===== config.mk =====
export PLATFORM = asap7
export DESIGN_NAME = bram_port_arbiter_flat
export DESIGN_NICKNAME = d
export VERILOG_FILES = /design/src/rtl/bram_port_arbiter_pkg.sv /design/src/rtl/bram_port_arbiter_if.sv /design/src/rtl/bram_port_arbiter_rr_arb2.sv /design/src/rtl/bram_port_arbiter.sv /design/src/flat_wrapper.sv
export SDC_FILE = /design/constraint.sdc
export NUM_CORES = 1
export LEC_CHECK = 0
export ABC_AREA = 1
export BUFFER_PORTS_ARGS = -buffer_cell BUFx4_ASAP7_75t_R
export CAP_MARGIN = 10
export CORE_ASPECT_RATIO = 1.75
export CORE_MARGIN = 1.2
export CORE_UTILIZATION = 46
export CORNER = BC
export CTS_BUF_LIST = BUFx16f_ASAP7_75t_R
export DETAILED_ROUTE_END_ITERATION = 8
export GPL_ROUTABILITY_DRIVEN = 0
export GPL_TIMING_DRIVEN = 0
export PLACE_DENSITY = 0.88
export SYNTH_ARGS = -nofsm -noshare
export SYNTH_HDL_FRONTEND = slang
export SYNTH_SLANG_ARGS = --single-unit

===== constraint.sdc =====
# times in ps, capacitances in fF
create_clock -name clk -period 321 [get_ports clk]
set_input_delay 80.25 -clock clk [delete_from_list [all_inputs] [get_ports clk]]
set_output_delay 80.25 -clock clk [all_outputs]
set_load 1 [all_outputs]

===== src/rtl/bram_port_arbiter_pkg.sv =====
// Shared constants and requester index encoding for the two-port BRAM arbiter.
package bram_arb_pkg;

    localparam int NUM_REQ = 2;
    localparam int RD_LAT  = 1;

    // Values double as the encoding of the priority pointer and the read-return tag
    typedef enum logic {
        REQ_R0 = 1'b0,
        REQ_R1 = 1'b1
    } req_idx_e;

endpackage


===== src/rtl/bram_port_arbiter_if.sv =====
// Single-beat request/grant interface between one requester and the BRAM arbiter.
interface bram_port_arbiter_if #(
    parameter int ADDR_WIDTH = 10,
    parameter int DATA_WIDTH = 8
);

    logic                  req;
    logic                  we;
    logic [ADDR_WIDTH-1:0] addr;
    logic [DATA_WIDTH-1:0] wdata;
    logic                  gnt;
    logic                  rvalid;
    logic [DATA_WIDTH-1:0] rdata;

    modport master (output req, we, addr, wdata, input gnt, rvalid, rdata);
    modport slave  (input req, we, addr, wdata, output gnt, rvalid, rdata);

endinterface


===== src/rtl/bram_port_arbiter_rr_arb2.sv =====
// Two-input grant logic with a round-robin priority pointer.
// Define BPA_FIXED_PRIO_EN to make R0 always win contention (pointer removed).
module rr_arb2
    import bram_arb_pkg::*;
(
    input  logic               clk,
    input  logic               rst,
    input  logic [NUM_REQ-1:0] req_i,
    output logic [NUM_REQ-1:0] gnt_o
);

`ifdef BPA_FIXED_PRIO_EN

    // Fixed priority: R0 over R1, nothing granted while in reset
    always_comb begin
        gnt_o = 2'b00;
        if (rst) begin
            gnt_o = 2'b00;
        end else if (req_i[0]) begin
            gnt_o = 2'b01;
        end else if (req_i[1]) begin
            gnt_o = 2'b10;
        end else begin
            gnt_o = 2'b00;
        end
    end

`else

    req_idx_e prio_q;
    req_idx_e prio_d;

    // Grant selection; after any grant the loser becomes the favoured requester
    always_comb begin
        gnt_o  = 2'b00;
        prio_d = prio_q;
        if (rst) begin
            gnt_o = 2'b00;
        end else begin
            case (req_i)
                2'b01:   gnt_o = 2'b01;
                2'b10:   gnt_o = 2'b10;
                2'b11:   gnt_o = (prio_q == REQ_R0) ? 2'b01 : 2'b10;
                default: gnt_o = 2'b00;
            endcase
            if (gnt_o[0]) begin
                prio_d = REQ_R1;
            end else if (gnt_o[1]) begin
                prio_d = REQ_R0;
            end else begin
                prio_d = prio_q;
            end
        end
    end

    // Priority pointer register
    always_ff @(posedge clk or posedge rst) begin
        if (rst) begin
            prio_q <= REQ_R0;
        end else begin
            prio_q <= prio_d;
        end
    end

`endif

endmodule


===== src/rtl/bram_port_arbiter.sv =====
// Shares one single-port BRAM between two requesters; read data returns one cycle after grant.
// Optional BPA_FIXED_PRIO_EN (see rr_arb2) replaces round-robin with fixed R0 priority.
module bram_port_arbiter
    import bram_arb_pkg::*;
#(
    parameter int ADDR_WIDTH = 10,
    parameter int DATA_WIDTH = 8
) (
    input  logic                  clk,
    input  logic                  rst,
    bram_port_arbiter_if.slave    r0_if,
    bram_port_arbiter_if.slave    r1_if,
    output logic                  ram_we_o,
    output logic [ADDR_WIDTH-1:0] ram_addr_o,
    output logic [DATA_WIDTH-1:0] ram_din_o,
    input  logic [DATA_WIDTH-1:0] ram_dout_i
);

    logic [NUM_REQ-1:0] req_s;
    logic [NUM_REQ-1:0] gnt_s;
    logic               rd_pend_q;
    logic               rd_pend_d;
    req_idx_e           rd_tag_q;
    req_idx_e           rd_tag_d;

    assign req_s = {r1_if.req, r0_if.req};

    rr_arb2 u_arb (
        .clk   (clk),
        .rst   (rst),
        .req_i (req_s),
        .gnt_o (gnt_s)
    );

    // RAM port mux and read-return tag capture; idle cycles read address 0
    always_comb begin
        ram_we_o   = 1'b0;
        ram_addr_o = {ADDR_WIDTH{1'b0}};
        ram_din_o  = {DATA_WIDTH{1'b0}};
        rd_pend_d  = 1'b0;
        rd_tag_d   = rd_tag_q;
        case (gnt_s)
            2'b01: begin
                ram_we_o   = r0_if.we;
                ram_addr_o = r0_if.addr;
                ram_din_o  = r0_if.wdata;
                rd_pend_d  = ~r0_if.we;
                rd_tag_d   = REQ_R0;
            end
            2'b10: begin
                ram_we_o   = r1_if.we;
                ram_addr_o = r1_if.addr;
                ram_din_o  = r1_if.wdata;
                rd_pend_d  = ~r1_if.we;
                rd_tag_d   = REQ_R1;
            end
            default: begin
                ram_we_o   = 1'b0;
                ram_addr_o = {ADDR_WIDTH{1'b0}};
                ram_din_o  = {DATA_WIDTH{1'b0}};
                rd_pend_d  = 1'b0;
                rd_tag_d   = rd_tag_q;
            end
        endcase
    end

    // Pending-read register; cleared by reset so an in-flight read is dropped
    always_ff @(posedge clk or posedge rst) begin
        if (rst) begin
            rd_pend_q <= 1'b0;
            rd_tag_q  <= REQ_R0;
        end else begin
            rd_pend_q <= rd_pend_d;
            rd_tag_q  <= rd_tag_d;
        end
    end

    assign r0_if.gnt    = gnt_s[0];
    assign r1_if.gnt    = gnt_s[1];
    assign r0_if.rvalid = rd_pend_q & (rd_tag_q == REQ_R0);
    assign r1_if.rvalid = rd_pend_q & (rd_tag_q == REQ_R1);
    assign r0_if.rdata  = ram_dout_i;
    assign r1_if.rdata  = ram_dout_i;

endmodule


===== src/flat_wrapper.sv =====
// flat-port wrapper written by rule: the top's interface ports become plain ports
module bram_port_arbiter_flat import bram_arb_pkg::*;
#(
    parameter int ADDR_WIDTH = 10,
    parameter int DATA_WIDTH = 8
)
  (clk, rst, ram_we_o, ram_addr_o, ram_din_o, ram_dout_i, r0_if_req, r0_if_we, r0_if_addr, r0_if_wdata, r0_if_gnt, r0_if_rvalid, r0_if_rdata, r1_if_req, r1_if_we, r1_if_addr, r1_if_wdata, r1_if_gnt, r1_if_rvalid, r1_if_rdata);
  bram_port_arbiter_if #(.ADDR_WIDTH(ADDR_WIDTH), .DATA_WIDTH(DATA_WIDTH)) r0_if_i ();
  bram_port_arbiter_if #(.ADDR_WIDTH(ADDR_WIDTH), .DATA_WIDTH(DATA_WIDTH)) r1_if_i ();
  input  logic clk;
  input  logic rst;
  output logic ram_we_o;
  output logic [ADDR_WIDTH-1:0] ram_addr_o;
  output logic [DATA_WIDTH-1:0] ram_din_o;
  input  logic [DATA_WIDTH-1:0] ram_dout_i;
  input wire logic [$bits(r0_if_i.req)-1:0] r0_if_req;
  input wire logic [$bits(r0_if_i.we)-1:0] r0_if_we;
  input wire logic [$bits(r0_if_i.addr)-1:0] r0_if_addr;
  input wire logic [$bits(r0_if_i.wdata)-1:0] r0_if_wdata;
  output wire logic [$bits(r0_if_i.gnt)-1:0] r0_if_gnt;
  output wire logic [$bits(r0_if_i.rvalid)-1:0] r0_if_rvalid;
  output wire logic [$bits(r0_if_i.rdata)-1:0] r0_if_rdata;
  input wire logic [$bits(r1_if_i.req)-1:0] r1_if_req;
  input wire logic [$bits(r1_if_i.we)-1:0] r1_if_we;
  input wire logic [$bits(r1_if_i.addr)-1:0] r1_if_addr;
  input wire logic [$bits(r1_if_i.wdata)-1:0] r1_if_wdata;
  output wire logic [$bits(r1_if_i.gnt)-1:0] r1_if_gnt;
  output wire logic [$bits(r1_if_i.rvalid)-1:0] r1_if_rvalid;
  output wire logic [$bits(r1_if_i.rdata)-1:0] r1_if_rdata;
  assign r0_if_i.req = r0_if_req;
  assign r0_if_i.we = r0_if_we;
  assign r0_if_i.addr = r0_if_addr;
  assign r0_if_i.wdata = r0_if_wdata;
  assign r0_if_gnt = r0_if_i.gnt;
  assign r0_if_rvalid = r0_if_i.rvalid;
  assign r0_if_rdata = r0_if_i.rdata;
  assign r1_if_i.req = r1_if_req;
  assign r1_if_i.we = r1_if_we;
  assign r1_if_i.addr = r1_if_addr;
  assign r1_if_i.wdata = r1_if_wdata;
  assign r1_if_gnt = r1_if_i.gnt;
  assign r1_if_rvalid = r1_if_i.rvalid;
  assign r1_if_rdata = r1_if_i.rdata;
  bram_port_arbiter #(.ADDR_WIDTH(ADDR_WIDTH), .DATA_WIDTH(DATA_WIDTH)) u_core (.clk(clk), .rst(rst), .r0_if(r0_if_i), .r1_if(r1_if_i), .ram_we_o(ram_we_o), .ram_addr_o(ram_addr_o), .ram_din_o(ram_din_o), .ram_dout_i(ram_dout_i));
endmodule

* Word-level counts from Yosys, hierarchy flattened
Cells that the tools add are included.
W data, S select, Z words.
** Word-level totals
- Latch bits :: 0
- ROM bits :: 0
- Memory bits (writable) :: 0
- Register bits :: 3
- Memories kept :: 0
- Bits of input ports :: 50
** Operators by class
- Reductions and logical operators :: 3
- Muxes and demuxes :: 11
- Order comparisons :: 0
- Multipliers :: 0
- Add/sub/neg operators :: 0
- Shifts and indexed selects :: 0
- Equality and inequality tests :: 5
- Divide/modulo/power cells :: 0
- Bitwise gates (word level) :: 6
** Operators with widths (number)
- $pmux W10 S2 :: 1
- $pmux W8 S2 :: 1
- $eq A2 B2 Y1 const B :: 3
- $mux W2 :: 3
- $pmux W1 S2 :: 3
- $pmux W2 S3 :: 1
- $eq A2 B1 Y1 const B :: 2
- $not A1 Y1 :: 4
- $reduce_bool A2 Y1 :: 2
- $and A1 B1 Y1 :: 2
- $mux W1 :: 2
- $reduce_and A2 Y1 :: 1

* Depth between registers and ports, before layout
Gate-level depths: netlist of the first run.
- Depth after elaboration :: 6
- Depth in mapped cells :: 5
- Depth with buffers taken out :: 4

* By module
From an unflattened synthesis of the first run, not the netlist that was laid out.
** Unflattened totals
- Cells, all modules :: 109
- Area total of the unflattened synthesis :: 15.396 um2
** By module, submodules not included
- bram_port_arbiter :: cells each 98, times used 1, area an instance 13.822 um2
- rr_arb2 :: cells each 11, times used 1, area an instance 1.575 um2

* Least setup slack after synthesis of the first run
Ideal clock, no wire load.
- Path kind :: input to output
- From :: input r0_if_req
- To :: output ram_addr_o[3]
- Path slack :: 103.7 ps
- Buffers on the path :: 1
- Arrival :: 137.1 ps
- Cell stages on the path :: 5
- Required time :: 240.8 ps
- Path through :: INVx3 NOR2x2 BUFx12f NAND3x1 NAND2x2
** On the way
- Longest elaborated chain between the ends :: 6
** Ends and longest elaborated chain
- start: declaration :: RTL line flat_wrapper.sv:16 : input wire logic [$bits(r0_if_i.req)-1:0] r0_if_req;
- $eq A2 B2 Y1 / $eq A2 B1 Y1 (equally long branches) :: RTL line bram_port_arbiter_rr_arb2.sv:40 : case (req_i)
- $pmux W2 S3 (*) :: RTL line bram_port_arbiter_rr_arb2.sv:40
- $mux W2 (*) (2 in series) :: RTL line bram_port_arbiter_rr_arb2.sv:37 : if (rst) begin
- $eq A2 B2 Y1 / $eq A2 B1 Y1 (equally long branches) :: RTL line bram_port_arbiter.sv:42 : case (gnt_s)
- $pmux W10 S2 (*) :: RTL line bram_port_arbiter.sv:42
- end: declaration :: RTL line flat_wrapper.sv:13 : output logic [ADDR_WIDTH-1:0] ram_addr_o;
Every way passes the cells marked *; elsewhere a longest branch is shown, timed or not. The select of a mux whose other input is x is not followed.

* Final worst setup path of the first run
- From :: input r0_if_req
- To :: output ram_din_o[1]
** On the way
- Longest elaborated chain between the ends :: 6
** Ends and longest elaborated chain
- $eq A2 B2 Y1 / $eq A2 B1 Y1 (equally long branches) :: RTL line bram_port_arbiter_rr_arb2.sv:40
- $pmux W2 S3 (*) :: RTL line bram_port_arbiter_rr_arb2.sv:40
- $mux W2 (*) (2 in series) :: RTL line bram_port_arbiter_rr_arb2.sv:37
- $eq A2 B2 Y1 / $eq A2 B1 Y1 (equally long branches) :: RTL line bram_port_arbiter.sv:42
- $pmux W8 S2 (*) :: RTL line bram_port_arbiter.sv:42
- end: declaration :: RTL line flat_wrapper.sv:14 : output logic [DATA_WIDTH-1:0] ram_din_o;
Marks and branches as above.

==> run metrics, run 1 <==
GR Util All Layers=7.99%; Req. time, crit path=241 ps; Initial Utilization=48.7%; Hold Fails Final Rpt=0; Post-synth top cells=NAND3x1 (37), NAND2x2 (21), BUFx2 (16); vias per cell=4.95; Slew headroom=85.9%; Finished Layout Cells=248; cell with the largest stage delay on the worst path=BUFx12f; vias in the first global route=1,389; placed insts=244; worst stage delay on the critical path=21 ps; I/O Pins=89; initial DRC count=7; Setup CP Type=primary input to output pin; Ys Warns=1; sequential share of the synthesized area=7.42%; routed wire length=417 um; Leak=18.2 nW; Antenna Violating Nets Remaining=0; critical path startpoint category=primary input; area leader, netlist=NAND3x1; Synth Cell Area=15.3 sq um; Unique masters post-synth=17; Mapped Cells=108; Arrival @ worst endpoint=185 ps; Worst setup EP type=output pin; syn_area_per_cell=0.142 sq um; CTS hold repair buffers=0; Buffers on Ports=80; hold crit path type=flip-flop to flip-flop; gr ovfl total=0; worst slew pin tran=45.3 ps; die area=67.8 sq um; share of cells above drive strength 1=70.6%; most common cell in the synthesized netlist=NAND3x1; RSZ-0062 raised after global routing=no; R2R setup slack=180 ps; total negative slack=0 ps; largest net degree at the start of global routing=11; Final min period=265 ps; max-slew violations=0; Max Cap Viol=0; fmax=3770 MHz; crit-path cells=BUFx4, INVx3, NOR2x2, BUFx12f, NAND3x1, NAND2x2, BUFx4; most frequent CP cell=BUFx4; Core Box Area=31.5 sq um; Post-CTS Resized=0; CTS tree=done; IR drop worst, VDD=4.00 mV; Nets=245; Tcrit/Tclk final=82.6%; CTS sink cnt=3; Async SR Flop Fraction=100%; first-pass GRT wire length=676 um; Synth Register Bits=3; CTS HTree Levels=1; clock skew=0.657 ps; Antenna diodes=0; vias post-DR=1,227; Cell Rows=27; clock transition at the registers of the reported paths=5 ps; hpwl dp=377 um; dominant synthesized flop cell=DFFASRHQNx1; DR DRC count=0; Post-CTS Setup Inserts=0; Die Width=6.76 um; Crit Path Max Fanout=10; Area contributors post-synth=NAND3x1 (39%), NAND2x2 (20%), BUFx2 (7.6%); outcome=finished, final reports clean; top cell type's share of synthesized area=38.7%; number of CTS-inserted buffers=3; Die Height=10.0 um; setup violators final=0; WL/cell=1.68 um; first-pass iteration count of the detailed router=2; Clk Latency, worst-skew pair=26 ps; Pwr per Cell Area=8330 nW/um^2; clock root buffer=BUFx16f; Bufs on Longest Clock Path=2; area grow syn2layout=70.7%
==> path summary, 6_finish.rpt <==
kind                                startpoint  cells after the start             endpoint
min in group asynchronous                  rst                      2  u_core.u_arb.prio_q
hold reg to reg                u_core.rd_tag_q                      1      u_core.rd_tag_q
max in group asynchronous                  rst                      2     u_core.rd_pend_q
setup reg to reg           u_core.u_arb.prio_q                      4     u_core.rd_pend_q
hold / removal                 u_core.rd_tag_q                      1      u_core.rd_tag_q
setup / recovery                     r0_if_req                      7         ram_din_o[1]
==> cell families (layout without fill, tap and decap cells) <==
logic type	after synthesis	count (layout)	synth area share [%]
simple gates	68	68	69.2
buf+inv	33	117	20.9
compound gates	3	3	2.19
flops	3	3	7.42
other cells	1	3	0.285
==> registers in the layout (all words and copies together) (netlist names) <==
signal               flops
u_core.rd_pend_q         1
u_core.u_arb.prio_q      1
u_core.rd_tag_q          1
==> routing by layer <==
layer,vias up,wire (um),global-route usage [%]
M6,0,0,0
M4,36,67,5.38
M5,0,33,3.91
M2,592,110,12.5
M1,498,-,-
M3,101,205,17.1
M7,-,0,0
==> cell usage in the layout, fill, tap and decap left out, drive strengths merged <==
master       n
BUF        107
DFFASRHQN    3
INV         10
NAND2       24
NAND3       40
NOR2         4
OA21         1
OAI21        2
TIEHI        3
==> worst max-delay path: cells and delay by family <==
kind          cells  cell delay (ps)
simple gates      3               35
buf+inv           4               66
==> layout make-up <==
type,count,area [sq um]
Clock buffer,3,0.962
Fill cell,132,5.34
Timing Repair Buffer,80,8.16
Inverter,9,0.467
Tap cell,54,1.57
Clock inverter,1,0.0437
Multi-Input combinational cell,71,10.9
Tie cell,3,0.131
Buffer,24,2.74
Sequential cell,3,1.14
==> power breakdown <==
group	internal, W	switching, W
registers	0.0000129	0.00000251
clock network	0.0000854	0.0000160
logic	0.0000562	0.0000449
total	0.000154	0.0000634
==> through the flow <==
| stage | total power [W] | util [%] | setup slack (ps) | hold WS [ps] | instance area (sq um) |
|---|---|---|---|---|---|
| 2_1_floorplan | 0.0000704 | - | 104 | 40.5 | 15.4 |
| 3_3_place_gp | 0.000116 | 79.9 | 59.0 | 41.8 | 25.2 |
| 3_5_place_dp | 0.000117 | 79.9 | 57.3 | 43.0 | 25.2 |
| 4_1_cts | 0.000220 | 83.1 | 55.6 | 43.2 | 26.2 |
| 5_1_grt | 0.000224 | 83.1 | 51.0 | 44.3 | 26.2 |
| 6_report | 0.000218 | 83.1 | 55.8 | 43.5 | 26.2 |
Power figures use the tool's default switching activity.
==> run 2, diff against run 1 <==
ABC_AREA = 0   (was 1)
CORE_UTILIZATION = 31   (was 46)
PLACE_DENSITY = 0.78   (was 0.88)
clock period = 220 ps   (was 321 ps; I/O delays follow)
==> run metrics, run 2 <==
outcome=finished, final reports clean; vias per cell=5.23 (+5.7%); Tcrit/Tclk final=98.3%; Core Box Area=27.0 sq um (-14%); clock skew=0.327 ps (-0.329 ps); hold crit path type=primary input to flip-flop; Max Cap Viol=0 (unchanged); Leak=13.4 nW (-26%); Cell Rows=25 (-7.4%); area leader, netlist=AND2x2; critical path startpoint category=flip-flop; Worst setup EP type=output pin; first-pass GRT wire length=559 um (-17%); Final min period=216 ps; R2R depth=4 (unchanged); worst hold slack=43.1 ps (-0.374 ps); share of cells above drive strength 1=83.5% (+13 points); clock root buffer=BUFx16f; Arrival @ worst endpoint=161 ps (-24 ps); hpwl dp=317 um (-16%); Bufs on Longest Clock Path=2 (unchanged); most frequent cells in the layout=BUFx4 (71), AND2x2 (21), BUFx2 (17); syn_area_per_cell=0.107 sq um (-24%); post-route setup slack=3.70 ps (-52.1 ps); worst slew pin tran=34.4 ps (-10.8 ps); Async SR Flop Fraction=100% (unchanged); RSZ-0062 raised after global routing=yes; I/O Pins=89 (unchanged); pre-CTS WS=5.00 ps (-52.3 ps); Ys Warns=1 (unchanged); Largest regs=u_core.rd_pend_q: 1 flops, u_core.rd_tag_q: 1 flops, u_core.u_arb.prio_q: 1 flops; cell with the largest stage delay on the worst path=DFFASRHQNx1; Setup CP Type=flip-flop to output pin; GR Util All Layers=6.98% (-1.0 points); R2R setup slack=89 ps (-91 ps); CTS HTree Levels=1 (unchanged); most common cell in the synthesized netlist=AND2x2; die area=61.2 sq um (-9.7%); Hold Path Depth=2 (+1); Crit Path Max Fanout=10 (unchanged); Unique masters post-synth=21 (+4); CTS hold repair buffers=0 (unchanged); clock transition at the registers of the reported paths=5 ps (about the same); Clk Latency, worst-skew pair=26 ps (about the same); Post-synth top cells=AND2x2 (21), BUFx2 (17), AO32x1 (13); number of CTS-inserted buffers=3 (unchanged); vias post-DR=1,150 (-6.3%); Die Height=9.49 um (-5.4%); dominant synthesized flop cell=DFFASRHQNx1; IR drop worst, VDD=6.53 mV (+63%); placed insts=215 (-12%); Finished Layout Cells=220 (-11%); sequential share of the synthesized area=12.8% (+5.3 points); Buffers on Ports=80 (unchanged); Post-DP Area=18.6 sq um (-26%); vias in the first global route=1,223 (-12%); Synth Cell Area=8.91 sq um (-42%); CTS sink cnt=3 (unchanged); fmax=4620 MHz; Initial Utilization=33.0% (-16 points); Mapped Cells=83 (-23%); Synth Register Bits=3 (unchanged); Worst R2R Start=u_core.u_arb.prio_q; CTS tree=done; routed wire length=352 um (-16%); WL/cell=1.60 um (-4.8%); crit-path cells=OA21x2, BUFx6f, AO32x1, BUFx4; hold path start=rst; worst stage delay on the critical path=50 ps (+29 ps); hold path endpoint=u_core.u_arb.prio_q; top cell type's share of synthesized area=20.6% (-18 points); Nets=221 (-9.8%); Req. time, crit path=165 ps (-76 ps); initial DRC count=27 (+20); most common cell after layout, fill and taps aside=BUFx4; total negative slack=0 ps (unchanged); setup violators final=0 (unchanged); DR DRC count=0 (unchanged); post-route cell area=19.9 sq um (-24%); Antenna Violating Nets Remaining=0 (unchanged); Area contributors post-synth=AND2x2 (21%), AO32x1 (17%), BUFx2 (14%); Crit Reg-Reg Endpoint=u_core.rd_tag_q; first-pass iteration count of the detailed router=3 (+1); Antenna diodes=0 (unchanged); max-slew violations=0 (unchanged); gr ovfl total=0 (unchanged); area grow syn2layout=123%; Die Width=6.45 um (-4.6%); Slew headroom=89.2% (+3.4 points); Hold Fails Final Rpt=0 (unchanged); Pwr per Cell Area=14,800 nW/um^2 (+77%); largest net degree at the start of global routing=13 (+2)
-- run 2: changes by cell type in the layout (fill, tap and decap cells not counted), moves of 9 or more --
cell / before / now
NAND3x1: 37 / 0
AND2x2: 0 / 21
NAND2x2: 21 / 1
AO32x1: 0 / 13
BUFx4: 80 / 71
-- run 2: cells by family after synthesis --
family | Yosys count | synth area share, %
AOI/OAI and AO/OA | 24 | 32.1
DFF | 3 | 12.8
buffers and inverters | 28 | 26.8
other | 1 | 0.491
and+or+nand+nor | 27 | 27.8
-- run 2: area by class of cell --
class,count,area (sq um)
inverters,4,0.219
multi-input cells,51,5.34
repair buffers,81,8.38
flip-flops and latches,3,1.14
clock buffers,3,0.962
well taps,50,1.46
clock inverters,1,0.0437
plain buffers,24,2.20
tie cells,3,0.131
fillers,153,7.10
-- run 2: worst max path at each step --
| stage | start | to | slack, ps | depth (start not counted) |
|---|---|---|---|---|
| after floorplan | r1_if_req | ram_addr_o[3] | 46 | 4 |
| after global placement | r1_if_req | ram_addr_o[6] | 5 | 6 |
| after detailed placement | rst | ram_addr_o[6] | 5 | 6 |
| after CTS | u_core.u_arb.prio_q | ram_addr_o[6] | 0.8 | 4 |
| after global routing | u_core.u_arb.prio_q | ram_din_o[3] | -0.3 | 5 |
| final | u_core.u_arb.prio_q | ram_we_o | 4 | 4 |
-- run 2: layer usage --
metal / wire [um] / share of wire, % / global-route usage (%)
M5: 28 / 8.0 / 3.97
M6: 0 / 0 / 0
M7: 0 / 0 / 0
M2: 115 / 33 / 12.9
M4: 58 / 16 / 5.12
M3: 149 / 42 / 12.5
-- run 2: timing repair --
action	CTS	global route
endpoints found under the setup margin	6	9
pin swaps	1	0
gates resized for setup	0	10
setup buffers	1	0
-- run 2: critical path, delay by kind of cell, from the launching register on --
family | cells | cell delay [ps]
flops | 1 | 50
buf+inv | 2 | 35
compound gates | 2 | 49
-- run 2: through the flow --
step | util [%] | total power [W]
after floorplan | - | 0.0000805
after global placement | 69.0 | 0.000144
after detailed placement | 69.0 | 0.000145
after CTS | 73.1 | 0.000293
after global routing | 73.7 | 0.000302
final | 73.7 | 0.000293
-- run 2: where the power goes --
part | switching [W] | internal (W) | leakage (nW) | total [W]
logic | 0.0000382 | 0.0000848 | 12.1 | 0.000123
registers | 0.00000374 | 0.0000204 | 0.342 | 0.0000242
clock network | 0.0000216 | 0.000125 | 0.995 | 0.000146
total | 0.0000634 | 0.000230 | 13.4 | 0.000293
